==> src/rtl/ex_alu_seq_if.sv <==
// Handshake bundle between ID/EX, the execute-stage ALU and EX/MEM.
// The request side carries the operation. The response side carries the
// registered result and its destination tags.
interface ex_alu_seq_if #(
  parameter int XLEN = 32
);
  // ID/EX -> ALU
  logic            in_valid;
  logic            in_ready;
  logic [4:0]      alu_ctrl;
  logic [XLEN-1:0] op_a;
  logic [XLEN-1:0] op_b;
  logic [4:0]      rd_in;
  logic            reg_wr_in;

  // ALU -> EX/MEM
  logic            out_valid;
  logic            out_ready;
  logic [XLEN-1:0] result;
  logic            zero;
  logic [4:0]      rd_out;
  logic            reg_wr_out;

  // Pipeline side: presents operations and consumes results.
  modport master (
    output in_valid, alu_ctrl, op_a, op_b, rd_in, reg_wr_in, out_ready,
    input  in_ready, out_valid, result, zero, rd_out, reg_wr_out
  );

  // ALU side.
  modport slave (
    input  in_valid, alu_ctrl, op_a, op_b, rd_in, reg_wr_in, out_ready,
    output in_ready, out_valid, result, zero, rd_out, reg_wr_out
  );
endinterface

==> src/rtl/ex_alu_seq.sv <==
// Execute-stage ALU with a registered output slot.
// Logical, add/sub and pass ops finish on the accept edge. Shifts use an
// iterative 1-bit-per-cycle shifter, so the block stalls ID/EX while a
// shift is running.
module ex_alu_seq #(
  parameter int XLEN    = 32,
  parameter int SHAMT_W = 5
) (
  input  logic         clk,
  input  logic         rst,
  input  logic         flush,
  ex_alu_seq_if.slave  bus
);

  typedef enum logic [4:0] {
    OP_NOP    = 5'd0,
    OP_ADD    = 5'd1,
    OP_SUB    = 5'd2,
    OP_AND    = 5'd3,
    OP_OR     = 5'd4,
    OP_XOR    = 5'd5,
    OP_LSHIFT = 5'd6,
    OP_RSHIFT = 5'd7,
    OP_PASS_B = 5'd8
  } alu_op_e;

  typedef enum logic {
    S_IDLE,
    S_SHIFT
  } state_e;

  // Control / shifter state
  state_e              r_state;
  logic [XLEN-1:0]     r_acc;
  logic [SHAMT_W-1:0]  r_count;
  logic                r_dir_right;
  logic [4:0]          r_rd;
  logic                r_reg_wr;

  // Output slot
  logic                r_out_valid;
  logic [XLEN-1:0]     r_result;
  logic                r_zero;
  logic [4:0]          r_rd_out;
  logic                r_reg_wr_out;

  // Combinational helpers
  logic                w_slot_free;
  logic                w_xfer;
  logic                w_in_ready;
  logic                w_accept;
  logic [SHAMT_W-1:0]  w_shamt;
  logic [XLEN-1:0]     w_alu_val;
  logic [XLEN-1:0]     w_shift_val;
  logic                w_wr_en;
  logic [XLEN-1:0]     w_wr_val;
  logic [4:0]          w_wr_rd;
  logic                w_wr_reg_wr;
  logic                w_start_shift;

  assign w_slot_free = !r_out_valid || bus.out_ready;
  assign w_xfer      = r_out_valid && bus.out_ready;
  assign w_in_ready  = (r_state == S_IDLE) && w_slot_free && !flush && !rst;
  assign w_accept    = bus.in_valid && w_in_ready;
  assign w_shamt     = bus.op_b[SHAMT_W-1:0];
  assign w_shift_val = r_dir_right ? (r_acc >> 1) : (r_acc << 1);

  assign bus.in_ready   = w_in_ready;
  assign bus.out_valid  = r_out_valid;
  assign bus.result     = r_result;
  assign bus.zero       = r_zero;
  assign bus.rd_out     = r_rd_out;
  assign bus.reg_wr_out = r_reg_wr_out;

  // Single-cycle datapath. Add/sub wrap, and carry/overflow are discarded.
  always_comb begin
    // NOTE: every always_comb output gets a default first, so no path can leave
    // it unassigned and infer a latch.
    w_alu_val = bus.op_a;
    case (bus.alu_ctrl)
      OP_ADD:    w_alu_val = bus.op_a + bus.op_b;
      OP_SUB:    w_alu_val = bus.op_a - bus.op_b;
      OP_AND:    w_alu_val = bus.op_a & bus.op_b;
      OP_OR:     w_alu_val = bus.op_a | bus.op_b;
      OP_XOR:    w_alu_val = bus.op_a ^ bus.op_b;
      OP_PASS_B: w_alu_val = bus.op_b;
      default:   w_alu_val = bus.op_a;
    endcase
  end

  // Choose what, if anything, is written into the output slot this cycle.
  always_comb begin
    w_wr_en       = 1'b0;
    w_wr_val      = w_alu_val;
    w_wr_rd       = bus.rd_in;
    w_wr_reg_wr   = bus.reg_wr_in;
    w_start_shift = 1'b0;
    if (r_state == S_IDLE) begin
      if (w_accept) begin
        case (bus.alu_ctrl)
          OP_ADD, OP_SUB, OP_AND, OP_OR, OP_XOR, OP_PASS_B: w_wr_en = 1'b1;
          OP_LSHIFT, OP_RSHIFT: begin
            if (w_shamt == '0) begin
              w_wr_en  = 1'b1;
              w_wr_val = bus.op_a;
            end else begin
              w_start_shift = 1'b1;
            end
          end
          default: w_wr_en = 1'b0;  // NOP and unused codes are bubbles
        endcase
      end
    end else if (r_count == SHAMT_W'(1) && w_slot_free) begin
      // The final shift goes straight into the result register.
      w_wr_en     = 1'b1;
      w_wr_val    = w_shift_val;
      w_wr_rd     = r_rd;
      w_wr_reg_wr = r_reg_wr;
    end
  end

  // Output slot and shifter FSM. Reset wins over flush, and flush wins over
  // any accept or completion.
  always_ff @(posedge clk) begin
    // NOTE: state is updated with non-blocking assignments, so every branch
    // reads the pre-edge values and the block does not depend on statement order.
    if (rst) begin
      r_state      <= S_IDLE;
      r_acc        <= '0;
      r_count      <= '0;
      r_dir_right  <= 1'b0;
      r_rd         <= '0;
      r_reg_wr     <= 1'b0;
      r_out_valid  <= 1'b0;
      r_result     <= '0;
      r_zero       <= 1'b1;
      r_rd_out     <= '0;
      r_reg_wr_out <= 1'b0;
    end else if (flush) begin
      r_out_valid <= 1'b0;
      r_state     <= S_IDLE;
      r_count     <= '0;
    end else begin
      if (w_wr_en) begin
        r_out_valid  <= 1'b1;
        r_result     <= w_wr_val;
        r_zero       <= (w_wr_val == '0);
        r_rd_out     <= w_wr_rd;
        r_reg_wr_out <= w_wr_reg_wr;
      end else if (w_xfer) begin
        r_out_valid <= 1'b0;
      end

      case (r_state)
        S_IDLE: begin
          if (w_start_shift) begin
            r_acc       <= bus.op_a;
            r_count     <= w_shamt;
            r_dir_right <= (bus.alu_ctrl == OP_RSHIFT);
            r_rd        <= bus.rd_in;
            r_reg_wr    <= bus.reg_wr_in;
            r_state     <= S_SHIFT;
          end
        end
        S_SHIFT: begin
          if (r_count > SHAMT_W'(1)) begin
            r_acc   <= w_shift_val;
            r_count <= r_count - SHAMT_W'(1);
          end else if (w_slot_free) begin
            r_acc   <= w_shift_val;
            r_count <= '0;
            r_state <= S_IDLE;
          end
          // Otherwise the last step waits with acc/count unchanged until the slot drains.
        end
        default: r_state <= S_IDLE;
      endcase
    end
  end

endmodule

==> src/flat_wrapper.sv <==
// flat-port wrapper written by rule: the top's interface ports become plain ports
module ex_alu_seq_flat 
#(
  parameter int XLEN    = 32,
  parameter int SHAMT_W = 5
)
  (clk, rst, flush, bus_in_valid, bus_alu_ctrl, bus_op_a, bus_op_b, bus_rd_in, bus_reg_wr_in, bus_out_ready, bus_in_ready, bus_out_valid, bus_result, bus_zero, bus_rd_out, bus_reg_wr_out);
  ex_alu_seq_if #(.XLEN(XLEN)) bus_i ();
  input  logic clk;
  input  logic rst;
  input  logic flush;
  input wire logic [$bits(bus_i.in_valid)-1:0] bus_in_valid;
  input wire logic [$bits(bus_i.alu_ctrl)-1:0] bus_alu_ctrl;
  input wire logic [$bits(bus_i.op_a)-1:0] bus_op_a;
  input wire logic [$bits(bus_i.op_b)-1:0] bus_op_b;
  input wire logic [$bits(bus_i.rd_in)-1:0] bus_rd_in;
  input wire logic [$bits(bus_i.reg_wr_in)-1:0] bus_reg_wr_in;
  input wire logic [$bits(bus_i.out_ready)-1:0] bus_out_ready;
  output wire logic [$bits(bus_i.in_ready)-1:0] bus_in_ready;
  output wire logic [$bits(bus_i.out_valid)-1:0] bus_out_valid;
  output wire logic [$bits(bus_i.result)-1:0] bus_result;
  output wire logic [$bits(bus_i.zero)-1:0] bus_zero;
  output wire logic [$bits(bus_i.rd_out)-1:0] bus_rd_out;
  output wire logic [$bits(bus_i.reg_wr_out)-1:0] bus_reg_wr_out;
  assign bus_i.in_valid = bus_in_valid;
  assign bus_i.alu_ctrl = bus_alu_ctrl;
  assign bus_i.op_a = bus_op_a;
  assign bus_i.op_b = bus_op_b;
  assign bus_i.rd_in = bus_rd_in;
  assign bus_i.reg_wr_in = bus_reg_wr_in;
  assign bus_i.out_ready = bus_out_ready;
  assign bus_in_ready = bus_i.in_ready;
  assign bus_out_valid = bus_i.out_valid;
  assign bus_result = bus_i.result;
  assign bus_zero = bus_i.zero;
  assign bus_rd_out = bus_i.rd_out;
  assign bus_reg_wr_out = bus_i.reg_wr_out;
  ex_alu_seq #(.XLEN(XLEN), .SHAMT_W(SHAMT_W)) u_core (.clk(clk), .rst(rst), .flush(flush), .bus(bus_i));
endmodule
==> config.mk <==
export PLATFORM = asap7
export DESIGN_NAME = ex_alu_seq_flat
export DESIGN_NICKNAME = d
export VERILOG_FILES = /design/src/rtl/ex_alu_seq_if.sv /design/src/rtl/ex_alu_seq.sv /design/src/flat_wrapper.sv
export SDC_FILE = /design/constraint.sdc
export NUM_CORES = 1
export LEC_CHECK = 0
export ABC_CLOCK_PERIOD_IN_PS = 980
export BUFFER_PORTS_ARGS = -buffer_cell BUFx4_ASAP7_75t_R
export CAP_MARGIN = 20
export CORE_UTILIZATION = 55
export CORNER = TC
export CTS_CLUSTER_DIAMETER = 8
export DETAILED_ROUTE_END_ITERATION = 8
export PLACE_DENSITY_LB_ADDON = 0.3
export SETUP_SLACK_MARGIN = 5.0
export SYNTH_ARGS = -nofsm -noshare
export SYNTH_HDL_FRONTEND = slang
export SYNTH_SLANG_ARGS = --single-unit
==> constraint.sdc <==
# times in ps, capacitances in fF
create_clock -name clk -period 980 [get_ports clk]
set_input_delay 196 -clock clk [delete_from_list [all_inputs] [get_ports clk]]
set_output_delay 196 -clock clk [all_outputs]
set_load 1 [all_outputs]
==> asap7_excerpts/config.mk <==
# From asap7/config.mk (excerpt)
# A value set with ?= is a default, which the design's own settings replace.
export DONT_USE_CELLS          = *x1p*_ASAP7* *xp*_ASAP7*
export DONT_USE_CELLS          += SDF* ICG*
export PLACE_DENSITY ?= 0.60
export MIN_ROUTING_LAYER       ?= M2
export MIN_CLK_ROUTING_LAYER   ?= M4
export MAX_ROUTING_LAYER       ?= M7
==> asap7_excerpts/tech.lef <==
# From asap7/lef/asap7_tech_1x_201209.lef (excerpt)
LAYER M2
  TYPE ROUTING ;
  DIRECTION HORIZONTAL ;
  WIDTH 0.018 ;
  PITCH 0.045 0.036 ;
END M2
LAYER M3
  TYPE ROUTING ;
  DIRECTION VERTICAL ;
  PITCH 0.036 ;
  WIDTH 0.018 ;
END M3
LAYER M4
  TYPE ROUTING ;
  DIRECTION HORIZONTAL ;
  PITCH 0.048 ;
  WIDTH 0.024 ;
END M4
LAYER M5
  TYPE ROUTING ;
  DIRECTION VERTICAL ;
  PITCH 0.048 ;
  WIDTH 0.024 ;
END M5
LAYER M6
  TYPE ROUTING ;
  DIRECTION HORIZONTAL ;
  PITCH 0.064 ;
  WIDTH 0.032 ;
END M6
LAYER M7
  TYPE ROUTING ;
  DIRECTION VERTICAL ;
  PITCH 0.064 ;
  WIDTH 0.032 ;
  TYPE ROUTING ;
  DIRECTION VERTICAL ;
END M7
# From asap7/lef/asap7sc7p5t_28_R_1x_220121a.lef (excerpt)
SITE asap7sc7p5t
  CLASS CORE ;
  SIZE 0.054 BY 0.270 ;
END asap7sc7p5t
==> asap7_excerpts/setRC.tcl <==
# From asap7/setRC.tcl (excerpt)
# kohm/um and fF/um, for estimates until the routed wires are extracted.
set_layer_rc -layer M2 -resistance 4.62311E-02 -capacitance 1.84542E-01
set_layer_rc -layer M3 -resistance 3.63251E-02 -capacitance 1.53955E-01
set_layer_rc -layer M4 -resistance 2.03083E-02 -capacitance 1.89434E-01
set_layer_rc -layer M5 -resistance 1.93005E-02 -capacitance 1.71593E-01
set_layer_rc -layer M6 -resistance 1.18619E-02 -capacitance 1.76146E-01
set_layer_rc -layer M7 -resistance 1.25311E-02 -capacitance 1.47030E-01
set_wire_rc -signal -resistance 3.23151E-02 -capacitance 1.73323E-01
set_wire_rc -clock -resistance 5.13971E-02 -capacitance 1.44549E-01
==> asap7_excerpts/cells.lib <==
/* An excerpt, not the whole library; the values are those that the flow read. Cells: for some kinds
   of gate, the type with the most instances after synthesis of the first run. Some cells of the
   worst setup path after synthesis of the first run are included. Some of that path's arcs have
   their delay table, in full. Units and nominal conditions, the same in each file, are given once.
   Everything else is left out. */
/* asap7/lib/NLDM/asap7sc7p5t_AO_RVT_TT_nldm_211120.lib.gz */
library (asap7sc7p5t_AO_RVT_TT_nldm_211120) {
  delay_model : table_lookup;
  capacitive_load_unit (1,ff);
  leakage_power_unit : "1pW";
  time_unit : "1ps";
  voltage_unit : "1V";
  nom_temperature : 25;
  nom_voltage : 0.7;
  operating_conditions (PVT_0P7V_25C) {
    process : 1;
    temperature : 25;
    voltage : 0.7;
  }
  lu_table_template (delay_template_7x7_x1) {
    variable_1 : input_net_transition;
    variable_2 : total_output_net_capacitance;
  }
  cell (AO21x1_ASAP7_75t_R) {
    area : 0.08748;
    leakage_power () {
      value : 121.333;
    }
    pin (Y) {
      direction : output;
      function : "(A1 * A2) + (B)";
      timing () {
        related_pin : "A2";
        timing_sense : positive_unate;
        timing_type : combinational;
        cell_fall (delay_template_7x7_x1) {
          index_1 ("5, 10, 20, 40, 80, 160, 320");
          index_2 ("0.72, 1.44, 2.88, 5.76, 11.52, 23.04, 46.08");
          values ( \
            "18.8993, 21.9158, 27.1458, 36.7926, 55.5609, 92.9036, 167.492", \
            "20.3209, 23.341, 28.467, 38.1198, 56.8965, 94.2451, 168.837", \
            "23.3386, 26.3504, 31.5679, 41.2373, 60.0472, 97.4092, 171.982", \
            "28.2761, 31.4172, 36.8163, 46.514, 65.2414, 102.576, 177.176", \
            "35.1346, 38.3814, 43.853, 53.7463, 72.7057, 110.02, 184.604", \
            "44.605, 48.0888, 53.7249, 63.6852, 82.6602, 120.276, 195.039", \
            "57.8188, 61.7924, 67.9445, 78.1838, 97.1148, 134.594, 209.28" \
          );
        }
      }
    }
    pin (A1) {
      direction : input;
      capacitance : 0.556025;
      rise_capacitance : 0.556025;
      fall_capacitance : 0.547479;
    }
    pin (A2) {
      direction : input;
      capacitance : 0.57002;
      rise_capacitance : 0.57002;
      fall_capacitance : 0.56961;
    }
    pin (B) {
      direction : input;
      capacitance : 0.570737;
      rise_capacitance : 0.56451;
      fall_capacitance : 0.570737;
    }
  }
}
/* asap7/lib/NLDM/asap7sc7p5t_INVBUF_RVT_TT_nldm_220122.lib.gz */
library (asap7sc7p5t_INVBUF_RVT_TT_nldm_211120) {
  cell (BUFx2_ASAP7_75t_R) {
    area : 0.0729;
    leakage_power () {
      value : 136.426;
    }
    pin (Y) {
      direction : output;
      function : "A";
    }
    pin (A) {
      direction : input;
      capacitance : 0.534279;
      rise_capacitance : 0.534279;
      fall_capacitance : 0.53423;
    }
  }
  cell (INVx1_ASAP7_75t_R) {
    area : 0.04374;
    leakage_power () {
      value : 51.1588;
    }
    pin (Y) {
      direction : output;
      function : "!A";
    }
    pin (A) {
      direction : input;
      capacitance : 0.619928;
      rise_capacitance : 0.619928;
      fall_capacitance : 0.619647;
    }
  }
}
/* asap7/lib/NLDM/asap7sc7p5t_SIMPLE_RVT_TT_nldm_211120.lib.gz */
library (asap7sc7p5t_SIMPLE_RVT_TT_nldm_211120) {
  lu_table_template (delay_template_7x7_x1) {
    variable_1 : input_net_transition;
    variable_2 : total_output_net_capacitance;
  }
  cell (AND5x2_ASAP7_75t_R) {
    area : 0.2916;
    pin (Y) {
      direction : output;
      function : "(A * B * C * D * E)";
      timing () {
        related_pin : "E";
        timing_sense : positive_unate;
        timing_type : combinational;
        cell_rise (delay_template_7x7_x1) {
          index_1 ("5, 10, 20, 40, 80, 160, 320");
          index_2 ("5.76, 11.52, 23.04, 46.08, 92.16, 184.32, 368.64");
          values ( \
            "49.6507, 62.7399, 86.5214, 132.417, 223.635, 405.928, 770.311", \
            "50.8171, 63.9418, 87.6989, 133.59, 224.82, 407.121, 771.498", \
            "52.7088, 65.8344, 89.598, 135.497, 226.704, 409.009, 773.393", \
            "55.7327, 68.8504, 92.6101, 138.512, 229.746, 412.02, 776.404", \
            "60.1443, 73.3997, 97.2791, 143.204, 234.438, 416.721, 781.101", \
            "66.0025, 79.4502, 103.484, 149.594, 240.946, 423.158, 787.526", \
            "72.7798, 86.6897, 111.044, 157.17, 248.643, 431.323, 795.487" \
          );
        }
      }
    }
    pin (A) {
      direction : input;
      capacitance : 0.997415;
      rise_capacitance : 0.99156;
      fall_capacitance : 0.997415;
    }
    pin (B) {
      direction : input;
      capacitance : 0.948971;
      rise_capacitance : 0.948971;
      fall_capacitance : 0.914831;
    }
    pin (C) {
      direction : input;
      capacitance : 0.977818;
      rise_capacitance : 0.977818;
      fall_capacitance : 0.94302;
    }
    pin (D) {
      direction : input;
      capacitance : 0.947618;
      rise_capacitance : 0.947618;
      fall_capacitance : 0.90668;
    }
    pin (E) {
      direction : input;
      capacitance : 0.934934;
      rise_capacitance : 0.934934;
      fall_capacitance : 0.895598;
    }
  }
}
# Word level (Yosys, flattened, before mapping)
# Cells that the tools add are included.
dict set report totals {
  regBits 85
}
dict set report classes {
  add_sub_neg 3
  magnitude_cmp 1
  n_eq_ne 11
  mux 34
  n_bitwise 5
  n_reduce_logical 20
}
# op n
set op_table {}
lappend op_table {{$mux W32} 9}
lappend op_table {{$pmux W32 S6} 1}
lappend op_table {{$pmux W32 S2} 1}
lappend op_table {{$add A32 B32 Y32} 1}
lappend op_table {{$and A32 B32 Y32} 1}
lappend op_table {{$logic_not A32 Y1} 1}
lappend op_table {{$or A32 B32 Y32} 1}
lappend op_table {{$sub A32 B32 Y32} 1}
lappend op_table {{$xor A32 B32 Y32} 1}
lappend op_table {{$mux W5} 5}
lappend op_table {{$eq A5 B3 Y1 const B} 4}
lappend op_table {{$mux W1} 15}
lappend op_table {{$eq A5 B1 Y1 const B} 2}
lappend op_table {{$eq A5 B2 Y1 const B} 2}
lappend op_table {{$pmux W5 S2} 1}
lappend op_table {{$logic_and A1 B1 Y1} 6}
lappend op_table {{$reduce_and A3 Y1} 2}
lappend op_table {{$reduce_or A6 Y1} 1}
lappend op_table {{$eq A5 B4 Y1 const B} 1}
lappend op_table {{$gt A5 B1 Y1 const B} 1}
lappend op_table {{$logic_not A5 Y1} 1}
lappend op_table {{$sub A5 B1 Y5 const B} 1}
lappend op_table {{$pmux W1 S2} 2}
lappend op_table {{$reduce_and A2 Y1} 2}
lappend op_table {{other kinds (7)} 11}

# Depth between registers and ports, before layout
# Gate-level depths: netlist of the first run.
dict set report depth {
  ltp_word 10
  mapped_depth 21
  ltp_nobuf 17
}

# Worst setup path after synthesis of the first run
# Ideal clock, no wire load.
dict set report synth_path {
  path_kind {input to register}
  startpoint {in bus_alu_ctrl[2]}
  endpoint {reg u_core.r_zero (netlist: u_core.bus.zero)}
  setup_ps 19.8
  arrival_ps 805.2
  required_time_ps 960.2
  slack_ps 155.1
  path_stages 21
  n_path_buf 4
  cell_sequence {BUFx3 -> OR3x1 -> BUFx6f -> OR3x1 -> BUFx6f -> BUFx3 -> AND2x2 -> XNOR2x2 -> FAx1 -> NOR2x1 -> AO221x1 -> AO21x1 -> AO21x1 -> XNOR2x1 -> AO221x1 -> AOI21x1 -> AND5x1 -> AND5x2 -> AND5x1 -> AND5x1 -> AO31x2}
}
dict set report synth_via {
  elab_chain_len 7
  elab_cells_between_ends 21
}
# item line
set synth_rtl {}
lappend synth_rtl {{from (decl)} flat_wrapper.sv:13} ;# input wire logic [$bits(bus_i.alu_ctrl)-1:0] bus_alu_ctrl;
lappend synth_rtl {{$eq A5 B4 Y1 (tied with other cells)} {ex_alu_seq.sv:80, ex_alu_seq.sv:100}}
lappend synth_rtl {{$pmux W32 S6} ex_alu_seq.sv:80} ;# case (bus.alu_ctrl)
lappend synth_rtl {{$mux W32} ex_alu_seq.sv:103} ;# if (w_shamt == '0) begin
lappend synth_rtl {{$mux W32} ex_alu_seq.sv:100} ;# case (bus.alu_ctrl)
lappend synth_rtl {{$mux W32} ex_alu_seq.sv:99} ;# if (w_accept) begin
lappend synth_rtl {{$mux W32} ex_alu_seq.sv:98} ;# if (r_state == S_IDLE) begin
lappend synth_rtl {{$logic_not A32 Y1} ex_alu_seq.sv:147} ;# r_zero <= (w_wr_val == '0);
lappend synth_rtl {{to (signal assigned)} ex_alu_seq.sv:147}
lappend synth_rtl {{to (decl)} ex_alu_seq.sv:43} ;# logic r_zero;
# Several ways; a longest one is shown, not always the timed one.
# A chain may end at the register's enable or synchronous reset.

# Final worst setup path of the first run
dict set report layout_path {
  startpoint {in bus_op_b[3]}
  endpoint {reg u_core.r_zero (netlist: u_core.bus.zero)}
}
dict set report layout_via {
  elab_chain_len 7
  elab_cells_between_ends 18
}
# item line
set layout_rtl {}
lappend layout_rtl {{from (decl)} flat_wrapper.sv:15} ;# input wire logic [$bits(bus_i.op_b)-1:0] bus_op_b;
lappend layout_rtl {{$sub A32 B32 Y32 (tied with other cells)} ex_alu_seq.sv:82} ;# OP_SUB: w_alu_val = bus.op_a - bus.op_b;
lappend layout_rtl {{$pmux W32 S6} ex_alu_seq.sv:80}
lappend layout_rtl {{$mux W32} ex_alu_seq.sv:103}
lappend layout_rtl {{$mux W32} ex_alu_seq.sv:100}
lappend layout_rtl {{$mux W32} ex_alu_seq.sv:99}
lappend layout_rtl {{$mux W32} ex_alu_seq.sv:98}
lappend layout_rtl {{$logic_not A32 Y1} ex_alu_seq.sv:147}
# Several ways; a longest one is shown, not always the timed one.

# Use of the excerpt's cells after synthesis of the first run
# cell n area_um2
set synth_cells_by_type {}
lappend synth_cells_by_type {AO21x1 152 13.297}
lappend synth_cells_by_type {BUFx2 119 8.675}
lappend synth_cells_by_type {INVx1 118 5.161}
lappend synth_cells_by_type {AND5x2 1 0.292}
lappend synth_cells_by_type {{types not in the excerpt (42)} 1034 134.748}
lappend synth_cells_by_type {total 1424 162.173}

# Worst setup path after synthesis of the first run, arc by arc
# Ideal clock, no wire load.
dict set report synth_path_start {
  path_kind {input to register}
  port_arrival_ps 196.0
}
# cell arc edges input_slew_ps fanout output_load_fF arc_delay_ps
set synth_path_arcs {}
lappend synth_path_arcs {BUFx3 A->Y fall->fall 0.0 8 5.65 20.8}
lappend synth_path_arcs {OR3x1 A->Y fall->fall 17.2 1 1.20 31.3}
lappend synth_path_arcs {BUFx6f A->Y fall->fall 15.2 10 7.54 23.0}
lappend synth_path_arcs {OR3x1 C->Y fall->fall 13.3 1 1.20 32.2}
lappend synth_path_arcs {BUFx6f A->Y fall->fall 15.9 10 7.00 22.8}
lappend synth_path_arcs {BUFx3 A->Y fall->fall 12.7 10 6.32 26.0}
lappend synth_path_arcs {AND2x2 B->Y fall->fall 18.7 1 0.84 22.6}
lappend synth_path_arcs {XNOR2x2 B->Y fall->fall 8.3 1 2.00 28.4}
lappend synth_path_arcs {FAx1 B->CON fall->rise 14.0 3 2.95 41.1}
lappend synth_path_arcs {NOR2x1 B->Y rise->fall 70.0 1 0.48 17.2}
lappend synth_path_arcs {AO221x1 C->Y fall->fall 18.1 2 1.11 34.5}
lappend synth_path_arcs {AO21x1 A1->Y fall->fall 14.9 3 2.31 29.0}
lappend synth_path_arcs {AO21x1 A2->Y fall->fall 20.1 1 1.52 26.7}
lappend synth_path_arcs {XNOR2x1 A->Y fall->fall 15.0 1 0.52 20.4}
lappend synth_path_arcs {AO221x1 B1->Y fall->fall 11.3 1 0.96 29.7}
lappend synth_path_arcs {AOI21x1 A2->Y fall->rise 13.9 2 1.36 15.2}
lappend synth_path_arcs {AND5x1 D->Y rise->rise 19.6 1 0.93 43.3}
lappend synth_path_arcs {AND5x2 E->Y rise->rise 18.5 1 0.51 40.5}
lappend synth_path_arcs {AND5x1 E->Y rise->rise 12.9 1 0.47 40.4}
lappend synth_path_arcs {AND5x1 D->Y rise->rise 14.6 1 1.02 42.7}
lappend synth_path_arcs {AO31x2 A3->Y rise->rise 19.3 1 0.56 21.6}
dict set report synth_path_end {
  arrival_ps 805.2
  required_time_ps 960.2
  slack_ps 155.1
}

==> key figures, run 1 <==
Setup path
  – Worst EP required: 1032 ps
  – FF-to-FF End: u_core.bus.zero
  – Critical Path AT: 830 ps
  – R2R Setup Slk: 350 ps
  – R2R Path Start: u_core.r_count[3]
  – Startpoint class of the critical path: primary input
  – Critical path origin: bus_op_b[3]
  – Setup CP Type: primary input to flop
  – Endpoint class of the critical path: flop
  – Max Fanout on Critical Path: 14
  – R2R depth: 13

Power and ir drop
  – VDD IR max: 870 uV
  – Leakage: 0.153 uW
  – PD cells: 1710 mW/mm^2
  – Total power: 292 uW

Final layout
  – Share of layout cells above drive strength 1: 0.423
  – Final instance area: 171 sq um
  – Fill count: 1624
  – Area Overhead vs Synth: 5.33%
  – Commonest non-fill, non-tap cell in the layout: AO21x1
  – Fin nets: approximately 1500
  – Antenna Cells: 0
  – Most frequent cells in the layout: 152 x AO21x1, 129 x BUFx4, 118 x INVx1

Timing
  – Final min period: 779 ps
  – Slew Limit Fails: 0
  – Fin crit share: 0.795
  – # setup viols final: 0
  – Clk_skew: 5.34 ps
  – Hold Slack: 57.8 ps
  – Post-route setup TNS: 0 ps
  – Hold Violations, Final: 0
  – Setup WS post-layout: ~200 ps
  – Worst-Margin Slew: 252 ps
  – Unrepaired setup endpoints after global routing: false
  – Highest clock rate: 1280 MHz
  – Max transition margin: 0.211

Drt
  – DRT M2 WL: 1620 um
  – Initial DRC count: 470
  – Routed wl M3: 1780 um
  – DRC violations left: 0
  – Routed len/inst: about 2.6 um
  – Drt pass-1 iters: 4
  – Vias per Instance: 8.72
  – Via count: ~14000
  – Antenna Nets Post-Route: 0
  – Total wire length: 4100 um
  – Wire length on M4: 605 um

Synthesis
  – Async S/R FF share, synth: 0
  – Adder-cell share of the synthesized area: 0.0174
  – Synth area leaders: DFFHQNx1 15%, AO21x1 8.2%, OA211x2 7.7%
  – Simple-gate portion of the synthesized area: 0.272
  – Synth cell types: 46
  – Average size of a mapped cell: 0.114 sq um
  – Top_reg_cell synth: DFFHQNx1
  – Syn Nets: 1505
  – FF+latch count, synth: between 80 and 90
  – Top cell type by total area after synthesis: DFFHQNx1
  – Cells after Synth: ~1400
  – Compound-Gate Fraction of Synth Area: 0.382
  – Post-synthesis xor/xnor area fraction: 0.0795
  – Largest family of logic cells by synthesized area: compound AO/OA/AOI/OAI gates
  – Synth warnings: 1
  – Seq/Total Area, Yosys: 0.153
  – Mapped Area: between 150 and 200 sq um
  – Synth top area share: 0.153

Floorplanning
  – Die area: 368 sq um
  – Die Y-Extent: 19.2 um
  – Core ar.: 291 sq um
  – Starting density of the core: 0.557
  – Die width: approximately 19 um
  – I/O pins: 121
  – FP Rows: 63

Worst hold path
  – Hold endpoint: u_core.bus.rd_out[0]
  – Hold depth: 1
  – HP Start: u_core.bus.rd_out[0]
  – Hold Path Class: flop to flop

CTS
  – Max clock buf depth: 2
  – Clock-pin slew on the worst setup and hold paths: 28 ps
  – CTS tree: built
  – Cts bufs inserted: 9
  – Total setup buffers inserted after CTS: 0
  – CTS Sinks: 85
  – Hold-fix buffer count after cts: 0
  – H-tree depth: 3
  – Post-CTS sizing: 0
  – Root Buffer: BUFx4
  – Skew-Pair Late Insertion Delay: 66 ps

Global routing
  – Via count of the first global-routing pass: 11800
  – Largest net degree at the start of global routing: 53
  – First-pass GRT wire length: between 6000 and 7000 um
  – Grt total ovfl: 0
  – Gr usage total: 0.132

Placement
  – HPWL after DPL: 3140 um
  – Port Buffers: 120
  – Placed Area: 169 sq um
  – Pre-CTS setup slack: approximately 140 ps
  – GP Congestion: ~0.61

Flow run
  – Max_cap viols: 0

Outcome
  – Status: complete, no violations
## area by class of cell
cell class	instances	area (sq um)	area share
Multi-Input combinational cell	1089	122	0.713
Sequential cell	85	24.8	0.145
Timing Repair Buffer	138	13.8	0.0809
Inverter	118	5.16	0.0302
Tap cell	126	3.67	0.0215
Clock buffer	11	1.11	0.00649
Clock inverter	5	0.423	0.00248
## cells by family (layout without fill, tap and decap cells)
family                   Yosys count  after routing
AO/OA/AOI/OAI                    510            510
XOR/XNOR                          80             80
adder cells (fa/ha/maj)           21             21
buffers and inverters            250            272
flip-flops                        85             85
AND/OR/NAND/NOR                  478            478
## sequential cells by signal, indices dropped and copies added (netlist names)
signal / flops
u_core.r_rd: 5
u_core.r_acc: 32
u_core.bus.zero: 1
u_core.r_count: 5
u_core.r_state: 1
u_core.r_reg_wr: 1
u_core.bus.reg_wr_out: 1
u_core.bus.result: 32
u_core.bus.rd_out: 5
u_core.r_dir_right: 1
u_core.bus.out_valid: 1
## worst max path at each step
stage / cells past startpoint / slack [ps] / end
finish: 15 / 201 / u_core.bus.zero
global route: 15 / 193 / u_core.bus.zero
CTS: 15 / 211 / u_core.bus.zero
detailed placement: 15 / 136 / u_core.bus.zero
global placement: 15 / 141 / u_core.bus.zero
floorplan: 21 / 155 / u_core.bus.zero
## synth_stat cells, types with 9 or more instances
library cell / count
AND5x1: 10
AOI211x1: 41
XOR2x2: 21
OR2x2: 41
XNOR2x2: 55
AO221x1: 34
BUFx2: 119
AND4x1: 16
DFFHQNx1: 85
NOR2x1: 54
OA211x2: 107
NOR3x1: 9
OR3x1: 30
OR4x1: 42
NAND2x1: 108
MAJx2: 20
AO32x1: 10
AO21x1: 152
OAI21x1: 18
OA31x2: 14
AND3x1: 48
INVx1: 118
AOI21x1: 30
OA21x2: 60
AND2x2: 111
## layer usage
layer / share of wire / GRT usage / vias up
M4: 0.15 / 0.0309 / 89
M5: 0.023 / 0.0240 / 0
M7: 0 / 0.000462 / -
M6: 0 / 0 / 0
M2: 0.40 / 0.351 / 7336
M3: 0.43 / 0.236 / 1120
M1: - / - / 5157
## power breakdown
part,switching [uW],internal [uW]
registers,0.496,103
logic,65.6,63.7
clock network,37.1,22.0
## metrics by stage
step,std cells,utilization
finish,1572,0.587
global route,1572,0.587
CTS,1572,0.587
detailed placement,1556,0.581
global placement,1556,0.581
floorplan,1424,-
## worst max-delay path: stages
cell	delay [ps]
BUFx4	33
OR5x1	92
OR4x1	93
OA222x2	47
OR5x1	56
AND2x2	35
AND3x1	20
OA211x2	37
AOI221x1	21
XOR2x1	25
OA21x2	26
AND5x2	33
AND5x1	42
AND5x1	43
AO31x2	22
Power figures use the tool's default switching activity.
==> run 2, diff against run 1 <==
--- a/config.mk
+++ b/config.mk
@@ -5,7 +5,8 @@
 export SDC_FILE = /design/constraint.sdc
 export NUM_CORES = 1
 export LEC_CHECK = 0
-export ABC_CLOCK_PERIOD_IN_PS = 980
+export ABC_AREA = 1
+export ABC_CLOCK_PERIOD_IN_PS = 730
 export BUFFER_PORTS_ARGS = -buffer_cell BUFx4_ASAP7_75t_R
 export CAP_MARGIN = 20
 export CORE_UTILIZATION = 55
==> constraint.sdc (replaced) <==
# times in ps, capacitances in fF
create_clock -name clk -period 730 [get_ports clk]
set_input_delay 146 -clock clk [delete_from_list [all_inputs] [get_ports clk]]
set_output_delay 146 -clock clk [all_outputs]
set_load 1 [all_outputs]
==> key figures, run 2 <==
Final layout
  – Fill count: 1748 (+7.6%)
  – Antenna Cells: 0 (unchanged)
  – Most frequent cells in the layout: 239 x INVx1, 194 x NAND2x1, 164 x OA21x2
  – Commonest non-fill, non-tap cell in the layout: INVx1
  – Area Overhead vs Synth: 7.60%
  – Fin nets: 1766 (+16%)
  – Share of layout cells above drive strength 1: 0.283 (-0.140)
  – Register area: 24.8 sq um (about the same)
  – Final instance area: 181 sq um (+5.8%)
  – Area occupied by multi-input gates: 125 sq um (+2.5%)

CTS
  – Clock-pin slew on the worst setup and hold paths: 25 ps (-4 ps)
  – H-tree depth: 3 (unchanged)
  – Cts bufs inserted: 9 (unchanged)
  – CTS Sinks: 85 (unchanged)
  – Hold-fix buffer count after cts: 0 (unchanged)
  – Total setup buffers inserted after CTS: 0 (unchanged)
  – Skew-Pair Late Insertion Delay: 66 ps (about the same)
  – Post-CTS sizing: 0 (unchanged)
  – CTS tree: built
  – Root Buffer: BUFx4
  – Max clock buf depth: 2 (unchanged)

Synthesis
  – Synth warnings: 1 (unchanged)
  – Adder-cell share of the synthesized area: 0.00356 (-0.0139)
  – Seq/Total Area, Yosys: 0.148 (-0.00527)
  – Post-synthesis xor/xnor area fraction: 0.0384 (-0.0411)
  – Cells after Synth: 1624 (+14%)
  – Average size of a mapped cell: 0.103 sq um (-9.2%)
  – Largest family of logic cells by synthesized area: compound AO/OA/AOI/OAI gates
  – Top cell type by total area after synthesis: DFFHQNx1
  – List of most frequent post-synthesis cells: 240 x INVx1, 194 x NAND2x1, 164 x OA21x2, 160 x NOR2x1, 137 x AOI21x1
  – Synth cell types: 37 (-20%)
  – Top_reg_cell synth: DFFHQNx1
  – Synth area leaders: DFFHQNx1 15%, NAND2x1 10%, OA21x2 10%
  – Syn Nets: 1705 (+13%)
  – Cell with the most instances after synthesis: INVx1
  – FF+latch count, synth: 85 (unchanged)
  – Async S/R FF share, synth: 0 (unchanged)
  – Compound-Gate Fraction of Synth Area: 0.406 (+0.0235)
  – Mapped Area: 168 sq um (+3.6%)
  – Synth top area share: 0.148 (-0.00527)
  – Simple-gate portion of the synthesized area: 0.296 (+0.0241)

Outcome
  – Status: complete, no violations

Timing
  – Max transition margin: 0.325 (+0.114)
  – Setup WS post-layout: 97.8 ps (-104 ps)
  – # setup viols final: 0 (unchanged)
  – Highest clock rate: approximately 1600 MHz
  – Clk_skew: 5.48 ps (+0.138 ps)
  – Final min period: 632 ps
  – Hold Violations, Final: 0 (unchanged)
  – Fin crit share: 0.866
  – Slew Limit Fails: 0 (unchanged)
  – Worst-Margin Slew: 216 ps (-36.4 ps)
  – Post-route setup TNS: 0 ps (unchanged)
  – Unrepaired setup endpoints after global routing: false

Drt
  – Routed len/inst: 2.43 um (-6.9%)
  – Drt pass-1 iters: 6 (+2)
  – Initial DRC count: 267 (-43%)
  – Antenna Nets Post-Route: 0 (unchanged)
  – Total wire length: 4410 um (+7.6%)
  – Via count: 14400 (+5.1%)
  – DRC violations left: 0 (unchanged)
  – Vias per Instance: 7.92 (-9.1%)

Worst hold path
  – Hold Path Class: flop to flop
  – HP Start: u_core.bus.result[27]

Floorplanning
  – Die Y-Extent: 19.5 um (+1.6%)
  – Die width: 19.5 um (+1.6%)
  – Core ar.: 301 sq um (+3.5%)
  – Die area: 379 sq um (+3.2%)
  – Starting density of the core: 0.557 (about the same)
  – I/O pins: 121 (unchanged)
  – FP Rows: 64 (+1.6%)

Power and ir drop
  – Total power: 426 uW (+46%)
  – Clk pwr share: 0.239 (+0.037)
  – Reported net switching power: 164 uW (+59%)
  – PD cells: 2360 mW/mm^2 (+38%)
  – Leakage: 0.163 uW (+6.4%)
  – Sw Ratio: 0.386 (+0.0327)
  – Sequential share of power: 0.327 (-0.028)
  – P_int: 262 uW (+39%)
  – Combinational Power Share: 0.434 (-0.009)
  – VDD IR max: 1280 uV (+47%)

Setup path
  – Critical path origin: bus_alu_ctrl[1]
  – Critical Path AT: 684 ps (-146 ps)
  – R2R Path Start: u_core.r_state
  – Setup CP Type: primary input to flop
  – Startpoint class of the critical path: primary input
  – Endpoint class of the critical path: flop
  – Worst EP required: 782 ps (-250 ps)
  – Max Fanout on Critical Path: 11 (-3)

Global routing
  – GRT M4 Usage: 0.0305 (-0.000323)
  – Gr usage total: 0.138 (+0.00688)
  – First-pass GRT wire length: 6720 um (+7.1%)
  – Grt total ovfl: 0 (unchanged)
  – M3 Use GR: 0.273 (+0.0365)
  – Largest net degree at the start of global routing: 62 (+17%)
  – Via count of the first global-routing pass: 12700 (+8.1%)
  – GR peak layer: M2
  – M2 GRT Util: 0.347 (-0.00414)

Placement
  – Placed Area: 179 sq um (+5.5%)
  – GP Congestion: 0.642 (+4.6%)
  – HPWL after DPL: 3590 um (+14%)
  – Pre-CTS setup slack: 35.0 ps (-101 ps)
  – Port Buffers: 120 (unchanged)

Flow run
  – Max_cap viols: 0 (unchanged)
==> run 2: cell types whose count changed in the layout (fill, tap and decap cells not counted), moves of 45 or more <==
cell / before / now
XNOR2x2: 55 / 2
OA211x2: 107 / 16
NOR2x1: 54 / 160
INVx1: 118 / 239
NAND2x1: 108 / 194
OA21x2: 60 / 164
AOI21x1: 30 / 137
AND2x2: 111 / 66
OAI21x1: 18 / 123
==> run 2: logic make-up (layout without fill, tap and decap cells) <==
| family | after synthesis | in the layout |
|---|---|---|
| compound gates | 628 | 628 |
| simple gates | 529 | 529 |
| buf+inv | 338 | 404 |
| flops | 85 | 85 |
| xor+xnor | 40 | 40 |
| fa+ha+maj | 4 | 4 |
==> run 2: layout make-up <==
| class | instances | area share |
|---|---|---|
| tap | 128 | 0.0207 |
| clock inverter | 3 | 0.00137 |
| multi-input combinational | 1201 | 0.691 |
| sequential | 85 | 0.137 |
| clock buffer | 13 | 0.0104 |
| timing repair buffer | 141 | 0.0786 |
| inverter | 247 | 0.0606 |
==> run 2: stage by stage <==
step / std cells / hold slack [ps] / util
finish: 1818 / 59.4 / 0.600
global route: 1818 / 62.7 / 0.600
CTS: 1818 / 59.4 / 0.600
detailed placement: 1802 / 59.3 / 0.593
global placement: 1802 / 59.4 / 0.593
floorplan: 1624 / 56.5 / -
==> run 2: final timing paths <==
check / endpoint / slack, ps / cells after the start
max: u_core.bus.zero / 98 / 22
min reg2reg: u_core.bus.result[27] / 59 / 1
max reg2reg: u_core.bus.zero / 156 / 16
min: u_core.bus.result[27] / 59 / 1
==> run 2: layer usage <==
layer  share of wire  wire, um
M3              0.47      2080
M6                 0         0
M7                 0         0
M2              0.37      1620
M5             0.018        78
M4              0.14       627
==> run 2: worst max-delay path, cell delays in order <==
cell     delay, ps
BUFx4           28
INVx2           16
NOR2x2          19
INVx2           11
NOR2x1          50
AOI21x1         57
NOR2x1          37
AOI21x1         20
OAI21x1         21
NAND2x1         36
NOR2x1          31
NAND2x1         33
NOR2x1          25
NAND2x1         20
NAND2x1         12
OAI21x1         15
AOI21x1         15
OAI21x1         24
NAND3x1         16
NOR3x1          17
NAND3x1         12
OAI21x1         13
==> run 2: power groups by stage <==
stage | clock network (uW) | logic [uW] | registers (uW)
2_1_floorplan | 0 | 150 | 145
3_3_place_gp | 0 | 182 | 145
3_5_place_dp | 0 | 183 | 145
4_1_cts | 101 | 183 | 139
5_1_grt | 105 | 192 | 139
6_report | 102 | 185 | 139
==> run 3, diff against run 2 <==
--- a/config.mk
+++ b/config.mk
@@ -7,7 +7,7 @@
 export LEC_CHECK = 0
 export ABC_AREA = 1
 export ABC_CLOCK_PERIOD_IN_PS = 730
-export BUFFER_PORTS_ARGS = -buffer_cell BUFx4_ASAP7_75t_R
+export BUFFER_PORTS_ARGS = -buffer_cell BUFx3_ASAP7_75t_R
 export CAP_MARGIN = 20
 export CORE_UTILIZATION = 55
 export CORNER = TC
==> key figures, run 3 (same netlist as run 2, synthesis figures left out) <==
Outcome
  – Status: complete, no violations

Timing
  – Worst-Margin Slew: 224 ps (+7.98 ps)
  – Slew Limit Fails: 0 (unchanged)
  – Clk_skew: 5.31 ps (-0.170 ps)
  – Hold Violations, Final: 0 (unchanged)
  – Final min period: 622 ps (-9.80 ps)
  – Max transition margin: 0.300 (-0.0250)
  – # setup viols final: 0 (unchanged)
  – Post-route setup TNS: 0 ps (unchanged)
  – Fin crit share: 0.853 (-0.0134)
  – Highest clock rate: 1610 MHz (+1.6%)
  – Unrepaired setup endpoints after global routing: false

Drt
  – Routed wl M3: 2050 um (-1.5%)
  – Vias per Instance: 7.85 (-0.87%)
  – Routed len/inst: 2.42 um (-0.28%)
  – Antenna Nets Post-Route: 0 (unchanged)
  – Drt pass-1 iters: 4 (-2)
  – DRT M2 WL: 1600 um (-1.2%)
  – Via count: 14300 (-0.82%)
  – Total wire length: 4400 um (-0.23%)
  – Wire length on M4: 654 um (+4.3%)
  – Initial DRC count: 292 (+9.4%)
  – DRC violations left: 0 (unchanged)

Worst hold path
  – Hold endpoint: u_core.bus.result[27]
  – Hold Path Class: flop to flop
  – HP Start: u_core.bus.result[27]
  – Hold depth: 1 (unchanged)

Flow run
  – Max_cap viols: 0 (unchanged)

CTS
  – Skew-Pair Late Insertion Delay: 65 ps (about the same)
  – Clock-pin slew on the worst setup and hold paths: 26 ps (+2 ps)
  – Cts bufs inserted: 9 (unchanged)
  – CTS Sinks: 85 (unchanged)
  – CTS tree: built
  – H-tree depth: 3 (unchanged)
  – Root Buffer: BUFx4
  – Post-CTS sizing: 0 (unchanged)
  – Total setup buffers inserted after CTS: 0 (unchanged)
  – Hold-fix buffer count after cts: 0 (unchanged)
  – Max clock buf depth: 2 (unchanged)

Final layout
  – Share of layout cells above drive strength 1: 0.283 (+0.000424)
  – Final instance area: 179 sq um (-0.73%)
  – Commonest non-fill, non-tap cell in the layout: INVx1
  – Most frequent cells in the layout: 239 x INVx1, 194 x NAND2x1, 164 x OA21x2
  – Fin nets: 1768 (+0.11%)
  – Antenna Cells: 0 (unchanged)
  – Fill count: 1777 (+1.7%)
  – Area Overhead vs Synth: 6.81%

Floorplanning
  – FP Rows: 64 (unchanged)
  – Die area: 379 sq um (unchanged)
  – I/O pins: 121 (unchanged)
  – Die width: 19.5 um (unchanged)
  – Core ar.: 301 sq um (unchanged)
  – Starting density of the core: 0.557 (unchanged)
  – Die Y-Extent: 19.5 um (unchanged)

Placement
  – HPWL after DPL: 3600 um (+0.33%)
  – GP Congestion: 0.649 (+1.2%)
  – Placed Area: 177 sq um (-0.88%)
  – Port Buffers: 120 (unchanged)

Setup path
  – R2R depth: 17 (+1)
  – R2R Setup Slk: 189 ps (+33 ps)
  – FF-to-FF End: u_core.bus.zero
  – Startpoint class of the critical path: primary input
  – Endpoint class of the critical path: flop
  – Critical Path AT: 675 ps (-9 ps)
  – Worst EP required: 783 ps (about the same)
  – Max Fanout on Critical Path: 10 (-1)
  – Setup CP Type: primary input to flop
  – R2R Path Start: u_core.r_count[1]

Power and ir drop
  – Leakage: 0.161 uW (-1.0%)
  – PD cells: 2430 mW/mm^2 (+2.9%)
  – VDD IR max: 1210 uV (-5.0%)
  – Total power: 435 uW (+2.1%)

Global routing
  – Via count of the first global-routing pass: 12500 (-2.1%)
  – Largest net degree at the start of global routing: 62 (unchanged)
  – Gr usage total: 0.137 (-0.00105)
  – Grt total ovfl: 0 (unchanged)
  – First-pass GRT wire length: 6690 um (-0.43%)
[run 3: worst max-delay path by stage]
| stage | from | endpoint | slack, ps | cells after the start |
|---|---|---|---|---|
| 6_report | bus_alu_ctrl[1] | u_core.bus.zero | 108 | 23 |
| 3_5_place_dp | bus_alu_ctrl[1] | u_core.bus.zero | 46 | 23 |
| 4_1_cts | bus_alu_ctrl[1] | u_core.bus.zero | 118 | 23 |
| 2_1_floorplan | bus_op_b[0] | u_core.bus.zero | 123 | 22 |
| 3_3_place_gp | bus_alu_ctrl[1] | u_core.bus.zero | 55 | 23 |
| 5_1_grt | bus_alu_ctrl[1] | u_core.bus.zero | 94 | 23 |
[run 3: power by group]
| part | switching, uW | leakage, uW | internal, uW | total (uW) |
|---|---|---|---|---|
| clock | 49.8 | 0.00335 | 62.4 | 112 |
| combinational | 114 | 0.139 | 69.5 | 184 |
| sequential | 0.576 | 0.0186 | 139 | 139 |
[run 3: metal layers]
layer / up-vias / global-route usage / share of wire
M1: 5477 / - / -
M2: 7569 / 0.340 / 0.36
M5: 2 / 0.0210 / 0.020
M6: 0 / 0 / 0.00045
M4: 89 / 0.0361 / 0.15
M7: - / 0 / 0
M3: 1148 / 0.268 / 0.47
[run 3: critical path, cell delays in order]
cell and delay, ps:
BUFx3 20, INVx2 16, NOR2x2 19, NAND2x1 65, NAND2x1 31, INVx1 35
NOR2x2 25, NAND2x1 26, XOR2x2 30, NAND2x2 13, NAND2x2 21, NOR2x1 27
NAND2x1 28, NOR2x1 19, NAND2x1 17, NAND2x1 15, NOR2x1 14, AOI21x1 11
AOI21x1 22, OAI21x1 18, NOR3x1 21, NAND3x1 12, OAI21x1 13
[run 3: stage by stage]
step	utilization	setup slack, ps	std cells	hold WS, ps
3_3_place_gp	0.587	55.0	1804	58.7
4_1_cts	0.595	118	1819	59.2
6_report	0.595	108	1819	58.9
2_1_floorplan	-	123	1624	56.5
3_5_place_dp	0.587	45.9	1804	59.0
5_1_grt	0.595	94.3	1819	63.4
[run 3: final cells by class]
type	count	area, sq um	area share
clock inverters	2	0.190	0.00106
inverters	247	10.9	0.0610
flip-flops and latches	85	24.8	0.138
clock buffers	13	2.20	0.0123
repair buffers	143	12.6	0.0704
multi-input cells	1201	125	0.696
well taps	128	3.73	0.0208
